### src/rtl/div_operand_prep.sv
// div_operand_prep
//   Operand stage in front of the unsigned divide core. Each accepted
//   dividend/divisor pair is turned into two magnitudes plus sign and
//   exception flags. The result is queued in a DEPTH-entry FIFO so the core
//   can stall without losing operands.
//
// Ports
//   clk, rst                 clock, asynchronous active-high reset
//   in_valid/in_ready        operand handshake (in_ready = count < DEPTH)
//   in_dividend, in_divisor  raw operands, two's complement when in_s=1
//   in_s                     1 = signed, 0 = unsigned
//   out_valid/out_ready      result handshake for the FIFO head
//   out_dvd_mag/out_dvs_mag  operand magnitudes (all outputs are 0 when empty)
//   out_q_neg/out_r_neg      quotient / remainder must be negated
//   out_div_zero, out_ovf    divisor zero, signed quotient overflow
//   count                    FIFO occupancy
//   err_drop                 one-cycle pulse when a zero-divisor pair is dropped
//
// Build option
//   DIV_OPERAND_ZERO_DROP_EN: accepted pairs with a zero divisor are consumed
//   but never enqueued, and err_drop pulses instead. Without the macro they
//   are enqueued with out_div_zero=1 and err_drop is tied 0.

module div_operand_prep #(
    parameter int WIDTH = 9,
    parameter int DEPTH = 2
) (
    input  logic                       clk,
    input  logic                       rst,
    input  logic                       in_valid,
    output logic                       in_ready,
    input  logic [WIDTH-1:0]           in_dividend,
    input  logic [WIDTH-1:0]           in_divisor,
    input  logic                       in_s,
    output logic                       out_valid,
    input  logic                       out_ready,
    output logic [WIDTH-1:0]           out_dvd_mag,
    output logic [WIDTH-1:0]           out_dvs_mag,
    output logic                       out_q_neg,
    output logic                       out_r_neg,
    output logic                       out_div_zero,
    output logic                       out_ovf,
    output logic [$clog2(DEPTH):0]     count,
    output logic                       err_drop
);

    localparam int PW = $clog2(DEPTH);
    localparam int CW = PW + 1;

    typedef struct packed {
        logic [WIDTH-1:0] dvd_mag;
        logic [WIDTH-1:0] dvs_mag;
        logic             q_neg;
        logic             r_neg;
        logic             div_zero;
        logic             ovf;
    } entry_t;

    // ---------------- operand conversion ----------------
    logic   dvd_neg, dvs_neg, div_zero, is_min, is_m1;
    entry_t entry_in;

    assign dvd_neg  = in_s & in_dividend[WIDTH-1];
    assign dvs_neg  = in_s & in_divisor[WIDTH-1];
    assign div_zero = (in_divisor == '0);
    assign is_min   = (in_dividend == {1'b1, {(WIDTH-1){1'b0}}});
    assign is_m1    = (in_divisor == {WIDTH{1'b1}});

    always_comb begin
        // The most negative value negates to itself, which read as unsigned
        // is exactly its magnitude (2^(WIDTH-1)), so no extra bit is needed.
        entry_in.dvd_mag  = dvd_neg ? WIDTH'(~in_dividend + 1'b1) : in_dividend;
        entry_in.dvs_mag  = dvs_neg ? WIDTH'(~in_divisor + 1'b1) : in_divisor;
        entry_in.q_neg    = (dvd_neg ^ dvs_neg) & ~div_zero;
        entry_in.r_neg    = dvd_neg;
        entry_in.div_zero = div_zero;
        entry_in.ovf      = in_s & is_min & is_m1;
    end

    // ---------------- FIFO control ----------------
    logic [PW-1:0] wr_ptr_q, wr_ptr_d, rd_ptr_q, rd_ptr_d;
    logic [CW-1:0] count_q, count_d;
    logic          push, pop, wr;
    entry_t        mem_q [DEPTH];
    entry_t        head;

    assign in_ready  = (count_q < CW'(DEPTH));
    assign out_valid = (count_q != '0);
    assign push      = in_valid & in_ready;
    assign pop       = out_valid & out_ready;

`ifdef DIV_OPERAND_ZERO_DROP_EN
    logic err_drop_q;

    assign wr       = push & ~div_zero;
    assign err_drop = err_drop_q;

    always_ff @(posedge clk or posedge rst) begin
        if (rst) err_drop_q <= 1'b0;
        else     err_drop_q <= push & div_zero;
    end
`else
    assign wr       = push;
    assign err_drop = 1'b0;
`endif

    always_comb begin
        wr_ptr_d = wr  ? wr_ptr_q + 1'b1 : wr_ptr_q;   // wraps modulo DEPTH
        rd_ptr_d = pop ? rd_ptr_q + 1'b1 : rd_ptr_q;
        count_d  = count_q;
        unique case ({wr, pop})
            2'b10:   count_d = count_q + 1'b1;
            2'b01:   count_d = count_q - 1'b1;
            default: count_d = count_q;
        endcase
    end

    always_ff @(posedge clk or posedge rst) begin
        if (rst) begin
            wr_ptr_q <= '0;
            rd_ptr_q <= '0;
            count_q  <= '0;
        end else begin
            wr_ptr_q <= wr_ptr_d;
            rd_ptr_q <= rd_ptr_d;
            count_q  <= count_d;
        end
    end

    // Storage needs no reset: every output is gated by out_valid.
    always_ff @(posedge clk) begin
        if (wr) mem_q[wr_ptr_q] <= entry_in;
    end

    // ---------------- outputs ----------------
    assign head  = out_valid ? mem_q[rd_ptr_q] : '0;
    assign count = count_q;

    assign out_dvd_mag  = head.dvd_mag;
    assign out_dvs_mag  = head.dvs_mag;
    assign out_q_neg    = head.q_neg;
    assign out_r_neg    = head.r_neg;
    assign out_div_zero = head.div_zero;
    assign out_ovf      = head.ovf;

endmodule

### config.mk
export PLATFORM = ihp-sg13g2
export DESIGN_NAME = div_operand_prep
export DESIGN_NICKNAME = d
export VERILOG_FILES = /design/src/rtl/div_operand_prep.sv
export SDC_FILE = /design/constraint.sdc
export NUM_CORES = 1
export LEC_CHECK = 0
export ABC_CLOCK_PERIOD_IN_PS = 1400
export BUFFER_PORTS_ARGS = -buffer_cell sg13g2_buf_2
export CAP_MARGIN = 5
export CORE_ASPECT_RATIO = 0.75
export CORE_MARGIN = 20
export CORE_UTILIZATION = 59
export DETAILED_ROUTE_END_ITERATION = 6
export GPL_ROUTABILITY_DRIVEN = 0
export PLACE_DENSITY = 0.86
export SETUP_SLACK_MARGIN = 0.02
export SYNTH_ARGS = -nofsm -noshare
export SYNTH_HDL_FRONTEND = slang
export SYNTH_SLANG_ARGS = --single-unit
export TNS_END_PERCENT = 100
### constraint.sdc
create_clock -name clk -period 1.4 [get_ports clk]
set_clock_uncertainty 0.05 [all_clocks]
set_input_delay 0.14 -clock clk [delete_from_list [all_inputs] [get_ports clk]]
set_output_delay 0.14 -clock clk [all_outputs]
set_load 0.02 [all_outputs]
==> results of run 1 <==
[timing repair]
action / CTS / global route
gates resized for setup: 0 / 3
setup buffers: 0 / 0
setup endpoints to repair: 0 / 15
[critical path, delay by kind of cell (launching register included)]
kind,cells,cell delay [ns]
buffers and inverters,3,0.38
flip-flops,1,0.24
AND/OR/NAND/NOR,1,0.10
AO/OA/AOI/OAI,1,0.07
[sequential cells by signal, summed over array words and instances (netlist names)]
name / cells
count: 2
rd_ptr_q: 1
wr_ptr_q: 1
mem_q: 44
[per-layer routing]
metal	share of wire (%)	global-route usage, %	up-vias
Metal1	-	-	1180
Metal2	52	16.99	951
Metal3	46	12.42	29
Metal4	1.3	0	0
Metal5	0	0	-
[worst paths after layout]
kind | end | depth (start not counted) | slack, ns | start
max | out_dvs_mag[0] | 5 | 0.20 | rd_ptr_q
min | count[1] | 3 | 0.06 | in_valid
max reg2reg | mem_q[0][11] | 4 | 0.29 | count[1]
min reg2reg | mem_q[0][10] | 2 | 0.23 | mem_q[0][10]
max in group asynchronous | count[0] | 2 | 1.14 | rst
min in group asynchronous | rd_ptr_q | 2 | 0.14 | rst
[synthesized netlist by cell type]
| cell | count |
|---|---|
| a21o_1 | 2 |
| a21oi_1 | 31 |
| a21oi_2 | 1 |
| a22oi_1 | 1 |
| and2_1 | 1 |
| buf_1 | 13 |
| buf_2 | 3 |
| dfrbpq_1 | 48 |
| inv_1 | 9 |
| mux2_1 | 7 |
| nand2_1 | 64 |
| nand2b_1 | 26 |
| nand3_1 | 3 |
| nand3b_1 | 1 |
| nand4_1 | 2 |
| nor2_1 | 10 |
| nor2b_1 | 3 |
| nor3_1 | 6 |
| nor4_1 | 1 |
| nor4_2 | 2 |
| o21ai_1 | 38 |
| tiehi | 1 |
| tielo | 1 |
| xnor2_1 | 14 |
| xor2_1 | 3 |
[power groups by stage]
stage                     clock [W]  sequential, W  combinational, W
final                      0.000518        0.00290           0.00180
after CTS                  0.000530        0.00290           0.00181
after detailed placement          0        0.00293           0.00180
after global placement            0        0.00291           0.00175
after global routing       0.000575        0.00295           0.00200
after floorplan                   0        0.00284           0.00117
[stage by stage]
stage	cells	hold WS, ns
floorplan	334	0.1951
detailed placement	391	0.2264
CTS	400	0.04665
global placement	391	0.2228
finish	400	0.06228
global route	400	0.04693
[final cells by class]
cell class              instances  area (sq um)  share of cell area, %
clock buffers                   9         130.6                  2.358
inverters                       9         48.99                 0.8841
multi-input cells             216          2034                  36.71
flip-flops and latches         48          2353                  42.47
tie cells                      45         326.6                  5.894
repair buffers                 73         647.7                  11.69
[logic make-up after synthesis]
kind of cell,count (synthesis)
other cells,2
xor+xnor,17
mux,7
buf+inv,25
compound gates,73
flops,48
simple gates,119
==> impl_metrics.tcl, run 1 <==
set metrics [dict create \
    synth_cell_type_count 25 \
    synth_xor_area_share_pct 5.403 \
    setup_viol 0 \
    required_ns 1.21 \
    path_cells "buf_4 > buf_1 > nand2b_1 > a21oi_1 > buf_2" \
    power.leakage_nw 137.0 \
    synth.ff_latch_count 48 \
    tightest_slew_ns 0.3201 \
    synthDominantCellAreaShare_pct 51.49 \
    design.core.area_sq_mm 0.007274 \
    cp_max_fo 8 \
    antenna_found_initial 0 \
    syn-cell-area_sq_mm 0.004567 \
    final_common_cell "nand2_1" \
    clock_path_buffers 2 \
    grt_max_degree 9 \
    drt_drc_violations_left 0 \
    yosysTopAreaCell "dfrbpq_1" \
    tapcell.inserted 0 \
    rsz0062_at_grt "false" \
    hpwlAfterDp_um 6896 \
    syn_avg_cell_area_sq_um 15.69 \
    rows 19 \
    final_layout_size_suffix_gt1_share_pct 16.75 \
    synthMuxAreaShare_pct 2.781 \
    layout_common_cells "64 x nand2_1, 49 x buf_2, 47 x dfrbpq_1" \
    detail-route-antenna-nets 0 \
    wl_metal4_um 106 \
    path_class "flop to output pin" \
    metal2_length_um 4402 \
    peakVddDrop_v 0.01116 \
    htreeDepth 3 \
    period_share_pct 85.97 \
    wl_per_cell_um 20.99 \
    p_sw_w 0.001528 \
    die_h_um 116.2 \
    slowest_stage "dfrbpq_2" \
    fmax_mhz 830.8 \
    area_growth_syn_to_layout_pct 21.33 \
    tns_ns 0 \
    n_antenna_cell 0 \
    setup_slack_ns 0.1964 \
    status "completed" \
    clockPowerShare_pct 9.9 \
    insertion_delay_ns 0.23 \
    pre_cts_slack_ns 0.2691 \
    root_buffer "buf_4" \
    worstSetupEndpointType "output pin" \
    io_pins 50 \
    internal_power_w 0.003688 \
    synthCells 291 \
    hold_path.class "input port to flop" \
    io_buffers 48 \
    ys_warn_count 1 \
    drtPass1Iterations 4 \
    synth_comb_area_leader "simple AND/OR/NAND/NOR gates" \
    synth_compound_area_share_pct 14.82 \
    synthTopCellsByArea "dfrbpq_1 51%, nand2_1 10%, o21ai_1 7.5%, a21oi_1 6.2%, nand2b_1 5.2%" \
    p_sw_share_pct 29.29 \
    die_area_sq_mm 0.01645 \
    hold_violations 0 \
    die_x_um 141.6 \
    grt_pass1_vias 2234 \
    dpl_cell_area_sq_mm 0.005400 \
    powerDensity_mw_per_mm2 941.2 \
    grt_pass1_wl_um 13450 \
    initial_utilization_pct 62.78 \
    clkTransAtPathRegs_ns 0.05 \
    seqPwrFrac_pct 55.6 \
    nNetsFinal 425 \
    total_power_w 0.005215 \
    yosys.area_share.simple_pct 21.45 \
    metal3_length_um 3886 \
    arrival_ns 1.01 \
    fillCellCount 342 \
    crit_path_start_kind "flop" \
    combPwrFrac_pct 34.4 \
    drt_iter0_markers 81 \
    design_area_sq_mm 0.005541 \
    drv_fanout 0 \
    cts_sinks 48 \
    cts_buffers 9 \
    cts_tree "built" \
    synth_seq_area_share_pct 51.49 \
    cap_violations 0 \
    final_util_pct 76.18 \
    maxSlewViolCount 0 \
    cts-hold-fix-buffers 0 \
    grt_remaining_overflow 0 \
    fin_crit_ns 1.204 \
    slowest_delay_ns 0.24 \
    worst_slew_margin_rel_pct 87.24 \
    grt_usage_pct 7.238 \
    routed-via-count 2160 \
    routed_wl_um 8396 \
    routed_via_density 5.400 \
]
(Power assumes the default switching activity.)
==> inputs of run 2 (changes only) <==
--- a/config.mk
+++ b/config.mk
@@ -10,10 +10,10 @@
 export CAP_MARGIN = 5
 export CORE_ASPECT_RATIO = 0.75
 export CORE_MARGIN = 20
-export CORE_UTILIZATION = 59
+export CORE_UTILIZATION = 43
 export DETAILED_ROUTE_END_ITERATION = 6
 export GPL_ROUTABILITY_DRIVEN = 0
-export PLACE_DENSITY = 0.86
+export PLACE_DENSITY = 0.65
 export SETUP_SLACK_MARGIN = 0.02
 export SYNTH_ARGS = -nofsm -noshare
 export SYNTH_HDL_FRONTEND = slang
==> impl_metrics.tcl, run 2 (synthesis results as in run 1) <==
set metrics [dict create \
    status "completed" \
    power.leakage_nw 290.2 \
    regMostFlops "mem_q" \
    drt_drc_violations_left 0 \
    n_antenna_cell 0 \
    largest_register_ffs 44 \
    clkTransAtPathRegs_ns 0.04 \
    hold_path.class "input port to flop" \
    rsz0062_at_grt "false" \
    fmax_mhz 824.6 \
    final_common_cell "nand2_1" \
    multi_input_area_sq_mm 0.002030 \
    io_pins 50 \
    grt_pass1_wl_um 13590 \
    die_area_sq_mm 0.02055 \
    drv_fanout 0 \
    htreeDepth 3 \
    worstSetupEndpointType "output pin" \
    fin_crit_ns 1.213 \
    insertion_delay_ns 0.23 \
    dpl.cell_count 394 \
    hpwlAfterDp_um 6966 \
    design.core.area_sq_mm 0.009859 \
    maxSlewViolCount 0 \
    io_buffers 48 \
    worst_slew_margin_rel_pct 89.02 \
    clock_path_buffers 2 \
    seq_area_sq_mm 0.002351 \
    root_buffer "buf_4" \
    die_h_um 129.3 \
    area_growth_syn_to_layout_pct 21.33 \
    arrival_ns 1.02 \
    layout_common_cells "64 x nand2_1, 52 x buf_2, 48 x dfrbpq_1" \
    tns_ns 0 \
    tightest_slew_ns 0.2753 \
    cts_tree "built" \
    powerDensity_mw_per_mm2 932.5 \
    setup_viol 0 \
    path_class "flop to output pin" \
    initial_utilization_pct 46.32 \
    routed-via-count 2055 \
    die_x_um 159 \
    period_share_pct 86.62 \
    tapcell.inserted 0 \
    cp_max_fo 8 \
    cts_buffers 9 \
    grt_pass1_vias 2199 \
    antenna_found_initial 0 \
    hold_violations 0 \
    crit_path_start_kind "flop" \
    wl_per_cell_um 21.02 \
    rows 22 \
    peakVddDrop_v 0.01144 \
    routed_wl_um 8472 \
    fillCellCount 579 \
    stdcell_count 403 \
    grt_remaining_overflow 0 \
    drt_iter0_markers 70 \
    routed_via_density 5.099 \
    nNetsFinal 428 \
    cap_violations 0 \
    cts_sinks 48 \
    final_layout_size_suffix_gt1_share_pct 16.13 \
    required_ns 1.21 \
    detail-route-antenna-nets 0 \
    grt_max_degree 9 \
    drtPass1Iterations 4 \
    total_power_w 0.005167 \
    grt_usage_pct 5.940 \
]
==> run 2: metrics by stage <==
step	hold WS (ns)	util, %	worst slack (ns)	area [sq um]
3_3_place_gp	0.2211	54.84	0.3055	5407
3_5_place_dp	0.2262	54.84	0.2909	5407
5_1_grt	0.04819	56.20	0.02842	5541
6_report	0.06701	56.20	0.1873	5541
2_1_floorplan	0.1951	-	0.4321	4879
4_1_cts	0.05030	56.16	0.09526	5538
==> run 2: worst paths after layout <==
check	from	endpoint	slack (ns)	cells after the start
worst max-delay path	count[1]	out_dvd_mag[2]	0.19	5
worst min-delay path	in_valid	count[1]	0.07	3
worst max register to register	count[1]	mem_q[1][4]	0.30	5
worst min register to register	mem_q[1][8]	mem_q[1][8]	0.24	2
max in group asynchronous	rst	count[1]	1.14	2
min in group asynchronous	rst	wr_ptr_q	0.14	2
==> run 2: area by class of cell <==
cell class,count,area share [%]
multi-input cells,216,36.64
clock buffers,9,2.358
flip-flops and latches,48,42.44
tie cells,45,5.894
repair buffers,76,11.79
inverters,9,0.8841
==> run 2: critical path: stages (launching register included) <==
cell,delay [ns]
dfrbpq_1,0.22
nor2_1,0.12
buf_2,0.15
buf_2,0.14
a21oi_1,0.05
buf_2,0.11
==> run 2: routing by layer <==
metal   GRT usage (%)  share of wire (%)  wire, um
Metal2          13.63                 49      4168
Metal3          10.54                 50      4253
Metal4              0               0.59        50
Metal5              0                  0         0
==> run 2: power breakdown <==
group          internal [W]  total [W]  switching, W
registers           0.00266    0.00288      0.000218
logic              0.000771    0.00177       0.00100
clock network      0.000236   0.000513      0.000277
total               0.00367    0.00517       0.00150
==> run 2: repair_timing <==
item | 4_1_cts | 5_1_grt
hold buffers | 0 | 0
setup buffers | 0 | 0
setup endpoints to repair | 0 | 8
gates resized for setup | 0 | 2
==> inputs of run 3 (changes only) <==
--- a/config.mk
+++ b/config.mk
@@ -10,10 +10,9 @@
 export CAP_MARGIN = 5
 export CORE_ASPECT_RATIO = 0.75
 export CORE_MARGIN = 20
-export CORE_UTILIZATION = 43
+export CORE_UTILIZATION = 40
 export DETAILED_ROUTE_END_ITERATION = 6
 export GPL_ROUTABILITY_DRIVEN = 0
-export PLACE_DENSITY = 0.65
 export SETUP_SLACK_MARGIN = 0.02
 export SYNTH_ARGS = -nofsm -noshare
 export SYNTH_HDL_FRONTEND = slang
==> impl_metrics.tcl, run 3 (synthesis results as in run 1) <==
set metrics [dict create \
    status "completed" \
    antenna_found_initial 0 \
    hold_start "in_valid" \
    arrival_ns 1.04 \
    n_antenna_cell 0 \
    tns_ns 0 \
    fmax_mhz 811.5 \
    r2r-start "count[1]" \
    clockPowerShare_pct 10.2 \
    rsz0062_at_grt "false" \
    cap_violations 0 \
    rrSetupSlack_ns 0.31 \
    clock_path_buffers 2 \
    cts_setup_buffers 0 \
    ff2ff_path_depth 4 \
    area_growth_syn_to_layout_pct 20.38 \
    worst_slew_margin_rel_pct 87.36 \
    routed_wl_um 8326 \
    peakVddDrop_v 0.01447 \
    layout_common_cells "64 x nand2_1, 52 x buf_2, 48 x dfrbpq_1" \
    drt_iter0_markers 93 \
    die_x_um 163.4 \
    nNetsFinal 423 \
    cts_sinks 48 \
    routed-via-count 2077 \
    drt_drc_violations_left 0 \
    hold_end "count[1]" \
    path_class "flop to output pin" \
    regMostFlops "mem_q" \
    cts_buffers 9 \
    tightest_slew_ns 0.3170 \
    grt_remaining_overflow 0 \
    setup_slack_ns 0.1677 \
    design.core.area_sq_mm 0.01068 \
    largest_register_ffs 44 \
    worstSetupEndpointType "output pin" \
    hpwlAfterDp_um 6693 \
    io_pins 50 \
    r2r_end "mem_q[0][17]" \
    wl_per_cell_um 20.92 \
    hold_violations 0 \
    hold_path.class "input port to flop" \
    pre_cts_slack_ns 0.2694 \
    powerDensity_mw_per_mm2 935.3 \
    p_sw_w 0.001492 \
    power.leakage_nw 346.0 \
    insertion_delay_ns 0.23 \
    combPwrFrac_pct 34.1 \
    drv_fanout 0 \
    clkTransAtPathRegs_ns 0.05 \
    final_layout_size_suffix_gt1_share_pct 16.08 \
    maxSlewViolCount 0 \
    seqPwrFrac_pct 55.7 \
    io_buffers 48 \
    rows 23 \
    drtPass1Iterations 4 \
    period_share_pct 88.02 \
    cp_max_fo 7 \
    p_sw_share_pct 29.03 \
    tapcell.inserted 0 \
    min_delay_path_depth 3 \
    internal_power_w 0.003649 \
    grt_pass1_wl_um 13360 \
    die_h_um 132.5 \
    required_ns 1.21 \
    grt_pass1_vias 2280 \
    grt_max_degree 9 \
    cts_tree "built" \
    routed_via_density 5.219 \
    detail-route-antenna-nets 0 \
    fin_crit_ns 1.232 \
    root_buffer "buf_4" \
    fillCellCount 640 \
    final_common_cell "nand2_1" \
    htreeDepth 3 \
    die_area_sq_mm 0.02165 \
    grt_usage_pct 5.510 \
    initial_utilization_pct 42.75 \
    setup_viol 0 \
    crit_path_start_kind "flop" \
]
run 3: cell count changes in the layout (fill, tap and decap cells not counted), sizes merged:
cell and change:
buf -5
run 3: stage by stage:
step	hold slack (ns)	cell area, sq um	power (W)	std cells	util (%)
after global placement	0.2224	5362	0.004641	389	50.19
final	0.05614	5498	0.005142	398	51.46
after detailed placement	0.2260	5362	0.004676	389	50.19
after floorplan	0.1951	4879	0.004013	334	-
after CTS	0.04075	5494	0.005213	398	51.43
after global routing	0.04312	5498	0.005488	398	51.46
run 3: cell type report:
type	count	area [sq um]	area share, %
inverters	9	48.99	0.8911
repair buffers	71	609.6	11.09
flip-flops and latches	48	2351	42.77
multi-input cells	216	2030	36.93
clock buffers	9	130.6	2.376
tie cells	45	326.6	5.941
run 3: layer usage:
metal   track usage, %  routed length (um)  up-vias
Metal5               0                   0        -
Metal4               0                  31        0
Metal3           9.847                3992        8
Metal2           12.44                4303      902
Metal1               -                   -     1167
run 3: timing repair:
action | in CTS | in global routing
pin swaps | 0 | 0
hold buffers | 0 | 0
endpoints found under the hold margin | 0 | 0
gates resized for setup | 1 | 2
endpoints found under the setup margin | 1 | 14
run 3: worst max path at each step:
stage / startpoint / endpoint / slack [ns]
after floorplan: count[1] / mem_q[1][1] / 0.43
after global placement: count[1] / out_dvd_mag[8] / 0.27
after detailed placement: in_valid / mem_q[0][17] / 0.27
after CTS: count[1] / out_dvd_mag[8] / 0.07
after global routing: rd_ptr_q / out_dvd_mag[4] / 0.05
final: rd_ptr_q / out_dvd_mag[4] / 0.17
run 3: worst max-delay path: stages (launching register included):
cell,delay (ns)
dfrbpq_1,0.23
buf_1,0.15
buf_1,0.16
nand2b_1,0.10
a21oi_1,0.06
buf_2,0.10
run 3: power by group through the flow:
stage / sequential, W / combinational [W] / clock, W
after global placement: 0.00289 / 0.00175 / 0
after global routing: 0.00291 / 0.00199 / 0.000595
final: 0.00287 / 0.00175 / 0.000523
after floorplan: 0.00284 / 0.00117 / 0
after detailed placement: 0.00290 / 0.00178 / 0
after CTS: 0.00287 / 0.00179 / 0.000552
